**src/rtl/sample_frame_tx.sv**
```systemverilog
// sample_frame_tx
//   Decimates an 8-bit sample stream and buffers the kept samples in a small
//   FIFO. Emits fixed-length frames on a valid/ready byte interface:
//   HDR0, HDR1, FRAME_LEN, FRAME_LEN payload bytes, and an optional checksum.
//
//   Optional feature: define SAMPLE_FRAME_CKSUM_EN to append a mod-256 sum of
//   the payload bytes as the last byte of each frame.
//
// Ports:
//   sclk      system clock, rising edge
//   rst_n     synchronous active-low reset; flushes the FIFO and abandons any frame
//   din/din_v sample stream from the sine generator
//   tx_data/tx_valid/tx_ready  outgoing byte handshake
//   busy      frame in progress
//   ovf_cnt   saturating count of samples dropped on a full FIFO
module sample_frame_tx #(
  parameter int          DEC_NUM    = 63,
  parameter int          FRAME_LEN  = 16,
  parameter int          FIFO_DEPTH = 32,
  parameter logic [7:0]  HDR0       = 8'h55,
  parameter logic [7:0]  HDR1       = 8'hAA
) (
  input  logic        sclk,
  input  logic        rst_n,
  input  logic [7:0]  din,
  input  logic        din_v,
  output logic [7:0]  tx_data,
  output logic        tx_valid,
  input  logic        tx_ready,
  output logic        busy,
  output logic [15:0] ovf_cnt
);

  localparam int AW = $clog2(FIFO_DEPTH);
  localparam int CW = AW + 1;
  localparam int DW = (DEC_NUM > 0) ? $clog2(DEC_NUM + 1) : 1;

  typedef enum logic [2:0] {
    S_IDLE, S_HDR0, S_HDR1, S_LEN, S_PAY
`ifdef SAMPLE_FRAME_CKSUM_EN
    , S_CKS
`endif
  } state_t;

  state_t         state, state_nxt;
  logic [7:0]     mem [FIFO_DEPTH];
  logic [AW-1:0]  wr_ptr, rd_ptr;
  logic [CW-1:0]  cnt;
  logic [DW-1:0]  dec_cnt;
  logic [7:0]     byte_cnt, byte_cnt_nxt;
  logic [7:0]     data_nxt;
  logic [7:0]     head, head1;
  logic           capture, full, wr, hs, pop;
`ifdef SAMPLE_FRAME_CKSUM_EN
  logic [7:0]     cks, cks_nxt;
`endif

  assign capture = din_v && (dec_cnt == '0);
  // Fullness is taken before any same-cycle pop, so a write to a full FIFO
  // is dropped even when a payload byte leaves on the same edge.
  assign full    = (cnt == CW'(FIFO_DEPTH));
  assign wr      = capture && !full;
  assign hs      = tx_valid && tx_ready;
  assign pop     = hs && (state == S_PAY);
  assign head    = mem[rd_ptr];
  // tx_data is registered, so the byte after a pop is read one slot ahead.
  // Only used while payload bytes remain, so that slot is always filled.
  assign head1   = mem[rd_ptr + AW'(1)];

  always_ff @(posedge sclk) begin
    if (wr) mem[wr_ptr] <= din;
  end

  always_ff @(posedge sclk) begin
    if (!rst_n) begin
      state    <= S_IDLE;
      tx_data  <= 8'h00;
      tx_valid <= 1'b0;
      busy     <= 1'b0;
      ovf_cnt  <= 16'h0000;
      wr_ptr   <= '0;
      rd_ptr   <= '0;
      cnt      <= '0;
      dec_cnt  <= '0;
      byte_cnt <= 8'h00;
`ifdef SAMPLE_FRAME_CKSUM_EN
      cks      <= 8'h00;
`endif
    end else begin
      if (din_v) dec_cnt <= (dec_cnt == DW'(DEC_NUM)) ? '0 : dec_cnt + DW'(1);
      if (wr) wr_ptr <= wr_ptr + AW'(1);
      if (capture && full && ovf_cnt != 16'hFFFF) ovf_cnt <= ovf_cnt + 16'h0001;
      if (pop) rd_ptr <= rd_ptr + AW'(1);
      cnt      <= cnt + CW'(wr) - CW'(pop);
      state    <= state_nxt;
      tx_data  <= data_nxt;
      tx_valid <= (state_nxt != S_IDLE);
      busy     <= (state_nxt != S_IDLE);
      byte_cnt <= byte_cnt_nxt;
`ifdef SAMPLE_FRAME_CKSUM_EN
      cks      <= cks_nxt;
`endif
    end
  end

  always_comb begin
    state_nxt    = state;
    data_nxt     = tx_data;
    byte_cnt_nxt = byte_cnt;
`ifdef SAMPLE_FRAME_CKSUM_EN
    cks_nxt      = cks;
`endif
    case (state)
      S_IDLE: if (cnt >= CW'(FRAME_LEN)) begin
        state_nxt = S_HDR0;
        data_nxt  = HDR0;
`ifdef SAMPLE_FRAME_CKSUM_EN
        cks_nxt   = 8'h00;
`endif
      end
      S_HDR0: if (hs) begin
        state_nxt = S_HDR1;
        data_nxt  = HDR1;
      end
      S_HDR1: if (hs) begin
        state_nxt    = S_LEN;
        data_nxt     = 8'(FRAME_LEN);
        byte_cnt_nxt = 8'h00;
      end
      S_LEN: if (hs) begin
        state_nxt = S_PAY;
        data_nxt  = head;
      end
      S_PAY: if (hs) begin
`ifdef SAMPLE_FRAME_CKSUM_EN
        cks_nxt = cks + tx_data;
`endif
        if (byte_cnt == 8'(FRAME_LEN - 1)) begin
`ifdef SAMPLE_FRAME_CKSUM_EN
          state_nxt = S_CKS;
          data_nxt  = cks + tx_data;
`else
          state_nxt = S_IDLE;
          data_nxt  = 8'h00;
`endif
        end else begin
          byte_cnt_nxt = byte_cnt + 8'h01;
          data_nxt     = head1;
        end
      end
`ifdef SAMPLE_FRAME_CKSUM_EN
      S_CKS: if (hs) begin
        state_nxt = S_IDLE;
        data_nxt  = 8'h00;
      end
`endif
      default: state_nxt = S_IDLE;
    endcase
  end

endmodule

```
**config.mk**
```make
export PLATFORM = ihp-sg13g2
export DESIGN_NAME = sample_frame_tx
export DESIGN_NICKNAME = d
export VERILOG_FILES = /design/src/rtl/sample_frame_tx.sv
export SDC_FILE = /design/constraint.sdc
export NUM_CORES = 1
export LEC_CHECK = 0
export BUFFER_PORTS_ARGS = -buffer_cell sg13g2_buf_2
export CAP_MARGIN = 0
export CORE_MARGIN = 20
export CORE_UTILIZATION = 35
export DETAILED_ROUTE_END_ITERATION = 7
export PLACE_DENSITY_LB_ADDON = 0.05
export SYNTH_ARGS = -nofsm -noshare
export SYNTH_HDL_FRONTEND = slang
export SYNTH_SLANG_ARGS = --single-unit
```
**constraint.sdc**
```tcl
create_clock -name sclk -period 2.4 [get_ports sclk]
set_input_delay 0.12 -clock sclk [delete_from_list [all_inputs] [get_ports sclk]]
set_output_delay 0.12 -clock sclk [all_outputs]
set_load 0.005 [all_outputs]
```
======== Yosys cells after proc, flatten, opt, wreduce, memory -nomap -nowiden ========
Memories as Yosys holds them, arrays and structs flattened. A register that Yosys moved wholly into a read port is not among the register bits.
Cells that the tools add are included.
word-level totals
  latch bits .............................. 0
  ROM bits ................................ 0
  memory bits (writable) .................. 256
  register bits ........................... 58
  memories ................................ 1
  output and inout bits ................... 26
operators by class
  $lt $le $gt $ge ......................... 1
  add/subtract/negate cells ............... 7
  $mul .................................... 0
  mux-type cells .......................... 23
  bitwise logic cells ..................... 0
  divide/modulo/power cells ............... 0
  reduce and logical (&&, ||, !) cells .... 14
  shifts and indexed selects .............. 0
  equality and inequality tests ........... 14
memories
  name  words  bits a word  read ports  clocked after memory_dff  wr ports  RTL line  RTL
  mem   32     8            2           1                         1         46        logic [7:0] mem [FIFO_DEPTH];
operators with widths
  operator                                             number
  two-way mux 8 bit                                    9
  one-hot mux 8 bit (5 select lines)                   1
  two-way mux 3 bit                                    6
  adder 16 x 1 -> 16 bit, second input constant        1
  != test 16 bit, second input constant                1
  one-hot mux 8 bit (2 select lines)                   1
  one-hot mux 3 bit (5 select lines)                   1
  == test 6 bit, second input constant                 2
  != test 2 bit, second input constant                 6
  adder 5 x 1 -> 5 bit, second input constant          2
  two-way mux 5 bit                                    2
  adder 8 x 1 -> 8 bit, second input constant          1
  == test 8 x 4 -> 1 bit, second input constant        1
  adder 6 x 1 -> 6 bit                                 1
  adder 6 x 1 -> 6 bit, second input constant          1
  == test 3 x 2 -> 1 bit, second input constant        2
  >= comparator 6 x 5 -> 1 bit, second input constant  1
  logical AND 1 bit                                    6
  logical NOT 6 bit                                    1
  two-way mux 6 bit                                    1
  AND reduction 6 bit                                  1
  subtractor 6 x 1 -> 6 bit                            1
  nonzero test 5 bit                                   1
  AND reduction 4 bit                                  1
  7 further kinds                                      8

======== Logic depth before layout (Yosys ltp) ========
  word-level depth ........................ 5
  gate-level depth with buffers ........... 11
  gate-level depth less buffers ........... 6

======== Worst setup path before layout ========
OpenSTA, ideal clock, no wires.
  path type ............................... reg-to-reg
  from .................................... register dec_cnt[3]
  to ...................................... memory mem[2][0]
  setup slack ............................. 976 ps
  arrival time ............................ 1302 ps
  cell stages (with the launch flop) ...... 12
  data required time ...................... 2278 ps
  path through ............................ dfrbpq_1 > buf_8 > nor4_2 > and3_1 > buf_8 > and2_2 > buf_8 > nand3b_1 > buf_4 > nor2b_1 > buf_8 > mux2_1
between the ends
  longest elaborated chain between the ends .. 5
RTL lines
  item                                     RTL line  RTL
  start, declared                          49        logic [DW-1:0] dec_cnt;
  start signal, assigned                   90        if (din_v) dec_cnt <= (dec_cnt == DW'(DEC_NUM)) ? '0 : dec_cnt + DW'(1);
  logical NOT 6 bit                        58        assign capture = din_v && (dec_cnt == '0);
  logical AND 1 bit                        58
  logical AND 1 bit                        62        assign wr = capture && !full;
  two-way mux 1 bit                        71        if (wr) mem[wr_ptr] <= din;
  two-way mux 1 bit (not written as such)  71
  end, declared                            46
No other way between the ends.

======== Final worst setup path ========
  from .................................... register cnt[1]
  to ...................................... memory mem[17][3]
between the ends
  longest elaborated chain between the ends .. 5
RTL lines
  item                                     RTL line  RTL
  start, declared                          48        logic [CW-1:0] cnt;
  start signal, assigned                   94        cnt <= cnt + CW'(wr) - CW'(pop);
  == test 6 bit                            61        assign full = (cnt == CW'(FIFO_DEPTH));
  logical NOT 1 bit                        62
  logical AND 1 bit                        62
  two-way mux 1 bit                        71
  two-way mux 1 bit (not written as such)  71
No other way between the ends.

==> metrics.yaml <==
status: "completed"
fp.dieH_um: 344
cts-root-buf: "buf_16"
portBuffers: 37
postCtsHoldBufs: 0
synthDistinctLibCells: 37
multi_input_area_um2: 14700
final.fill_count: 5415
start_util_pct: 35.7
critPathTopFamily: "simple AND/OR/NAND/NOR gates"
grt_first_pass_wirelength_um: 108000
worstPathCellList: "nor3_2 > nand3_1 > and2_2 > nand3b_1 > buf_1 > nand2b_1 > mux2_1"
antenna_cells: 0
max_clock_freq_mhz: 488
power-per-cell-area_nw_per_um2: 357
start_kind: "register"
worstMarginPinSlew_ns: 0.652
vdd_drop_max_mv: 6.05
yosysMostFrequentCell: "dfrbpq_1"
dp_cells: 1750
vias_per_cell: 6.41
fin_nets: 1813
synth_area_leaders: "dfrbpq_1 (48%), mux2_1 (17%), mux4_1 (14%), nor2_1 (2.0%), buf_1 (1.7%)"
netlist_area_um2: 32300
first_iter_violations: 550
hpwlAfterDp_um: 57300
cts_tree: "built"
yosys.area.top_type_share_pct: 48.3
p_leak_nw: 3570
hold_viol: 0
routed_wl_um: 75900
worstSetupPathType: "register to register"
drcViolationCount: 0
cts_buffers: 49
antenna_found_initial: 0
synth_seq_cells: 319
crit_fanout: 8
clock_skew_ns: 0.00866
finalWeightedCongestion: 0.499
synth.largest_area_cell: "dfrbpq_1"
p_total_mw: 13.0
core_um2: 90600
finalNonFillerCells: 1800
clk_pin_slew_ns: 0.02
cts-resized-gates: 0
final_layout_size_suffix_gt1_share_pct: 7.83
max_stage_delay_ns: 0.39
holdCritPathClass: "input pin to register"
clk_path_buf_depth: 3
syn_area_per_cell_um2: 22.8
syn2layout_area_growth_pct: 12.9
period_minus_slack_ns: 2.05
yosysSeqAreaShare_pct: 48.3
grt_usage_pct: 8.39
dr.pass1.iters: 4
fin_setup_tns_ns: 0
rows: 79
drv_fanout: 0
die_w_um: 344
wl_per_cell_um: 42.1
ioPinCount: 38
dieArea_um2: 118000
postLayoutCellArea_um2: 36500
synth_ff_type: "dfrbpq_1"
slew_headroom_pct: 74.0
drv_cap: 0
wl_metal3_um: 37400
synth_common_cells: "dfrbpq_1 (319), mux2_1 (295), mux4_1 (122)"
metal2Wirelength_um: 36300
grt_max_degree: 9
grt_pass1_vias: 12574
dr_wl_metal4_um: 2090
final_antenna_net_count: 0
rsz0062_at_grt: "no"
endpoint_kind: "register"
yosysWarnings: 1
setup_viol: 0
regArea_um2: 15600
drv_slew: 0
syn_inst: 1419
worstPathRequired_ns: 2.55
taps: 0
slowest_stage: "nand2b_1"
cts-htree-levels: 3
crit_buf_inv: 1
cts_sinks: 319
period_share_pct: 85.4
worstSkewPairLatency_ns: 0.28
vias: 11541
crit_arrival_ns: 2.20
place_area_um2: 34300
cts_setup_buffers: 0
overflow: 0
cell usage in the layout (no fill, tap or decap), types with 4 or more instances in the layout:
cell      instances
a21o_1            6
a21oi_1          36
a221oi_1          7
a22oi_1           8
and2_1           22
and3_1            6
and4_1            7
buf_1           121
buf_16           49
buf_2            66
buf_4             4
dfrbpq_1        319
inv_1            17
mux2_1          295
mux4_1          122
nand2_1          58
nand2b_1         29
nand3_1          36
nand3b_1          4
nand4_1          25
nor2_1           90
nor2_2            8
nor2b_1          18
nor3_1           15
nor3_2            5
nor4_1            8
o21ai_1          43
or2_1             8
tiehi           319
xnor2_1          20
xor2_1           17
metal layers:
layer,track usage (%),share of wire (%)
Metal2,18.8,48
Metal3,15.0,49
Metal4,0.197,2.8
Metal5,0,0.0053
cell families (layout without fill, tap and decap cells):
group	Yosys count	in the layout	synth area share [%]
compound gates	100	100	3.04
flops	319	319	48.3
mux	417	417	30.9
xor+xnor	37	37	1.66
buf+inv	196	259	6.31
other cells	1	319	0.0224
simple gates	349	349	9.70
through the flow:
stage	hold slack [ns]	utilization [%]	setup slack, ns
floorplan	0.242	-	0.976
global placement	0.313	37.8	0.367
detailed placement	0.312	37.8	0.364
CTS	0.00668	40.3	0.330
global route	0.0158	40.3	0.192
finish	0.0613	40.3	0.350
registers in the layout, indices dropped and copies added, names as in the netlist, named ones only:
name,count
cnt,6
ovf_cnt,16
state,3
dec_cnt,6
busy,1
byte_cnt,8
wr_ptr,5
tx_data,8
mem,256
rd_ptr,5
power breakdown:
group	total [mW]	switching, mW	internal (mW)
clock	4.63	1.65	2.97
sequential	7.65	0.129	7.52
combinational	0.743	0.352	0.390
total	13.0	2.13	10.9
worst register-to-register path, stage delays in order (launching register included):
cell	delay, ns
dfrbpq_1	0.22
nor3_2	0.13
nand3_1	0.36
and2_2	0.23
nand3b_1	0.05
buf_1	0.29
nand2b_1	0.40
mux2_1	0.24
path summary, 6_finish.rpt:
kind	depth (start not counted)	slack [ns]	endpoint	from
hold / removal	2	0.06	mem[4][3]	din[3]
setup / recovery	7	0.35	mem[17][3]	cnt[1]
setup reg to reg	7	0.35	mem[17][3]	cnt[1]
hold reg to reg	2	0.32	byte_cnt[3]	byte_cnt[3]
final cells by class:
cell class,instances,area share (%)
inverters,16,0.239
clock inverters,1,0.0149
flip-flops and latches,319,42.8
repair buffers,193,4.34
tie cells,319,6.34
clock buffers,49,6.09
multi-input cells,903,40.2
No activity file was read; power rests on OpenSTA's default activity.
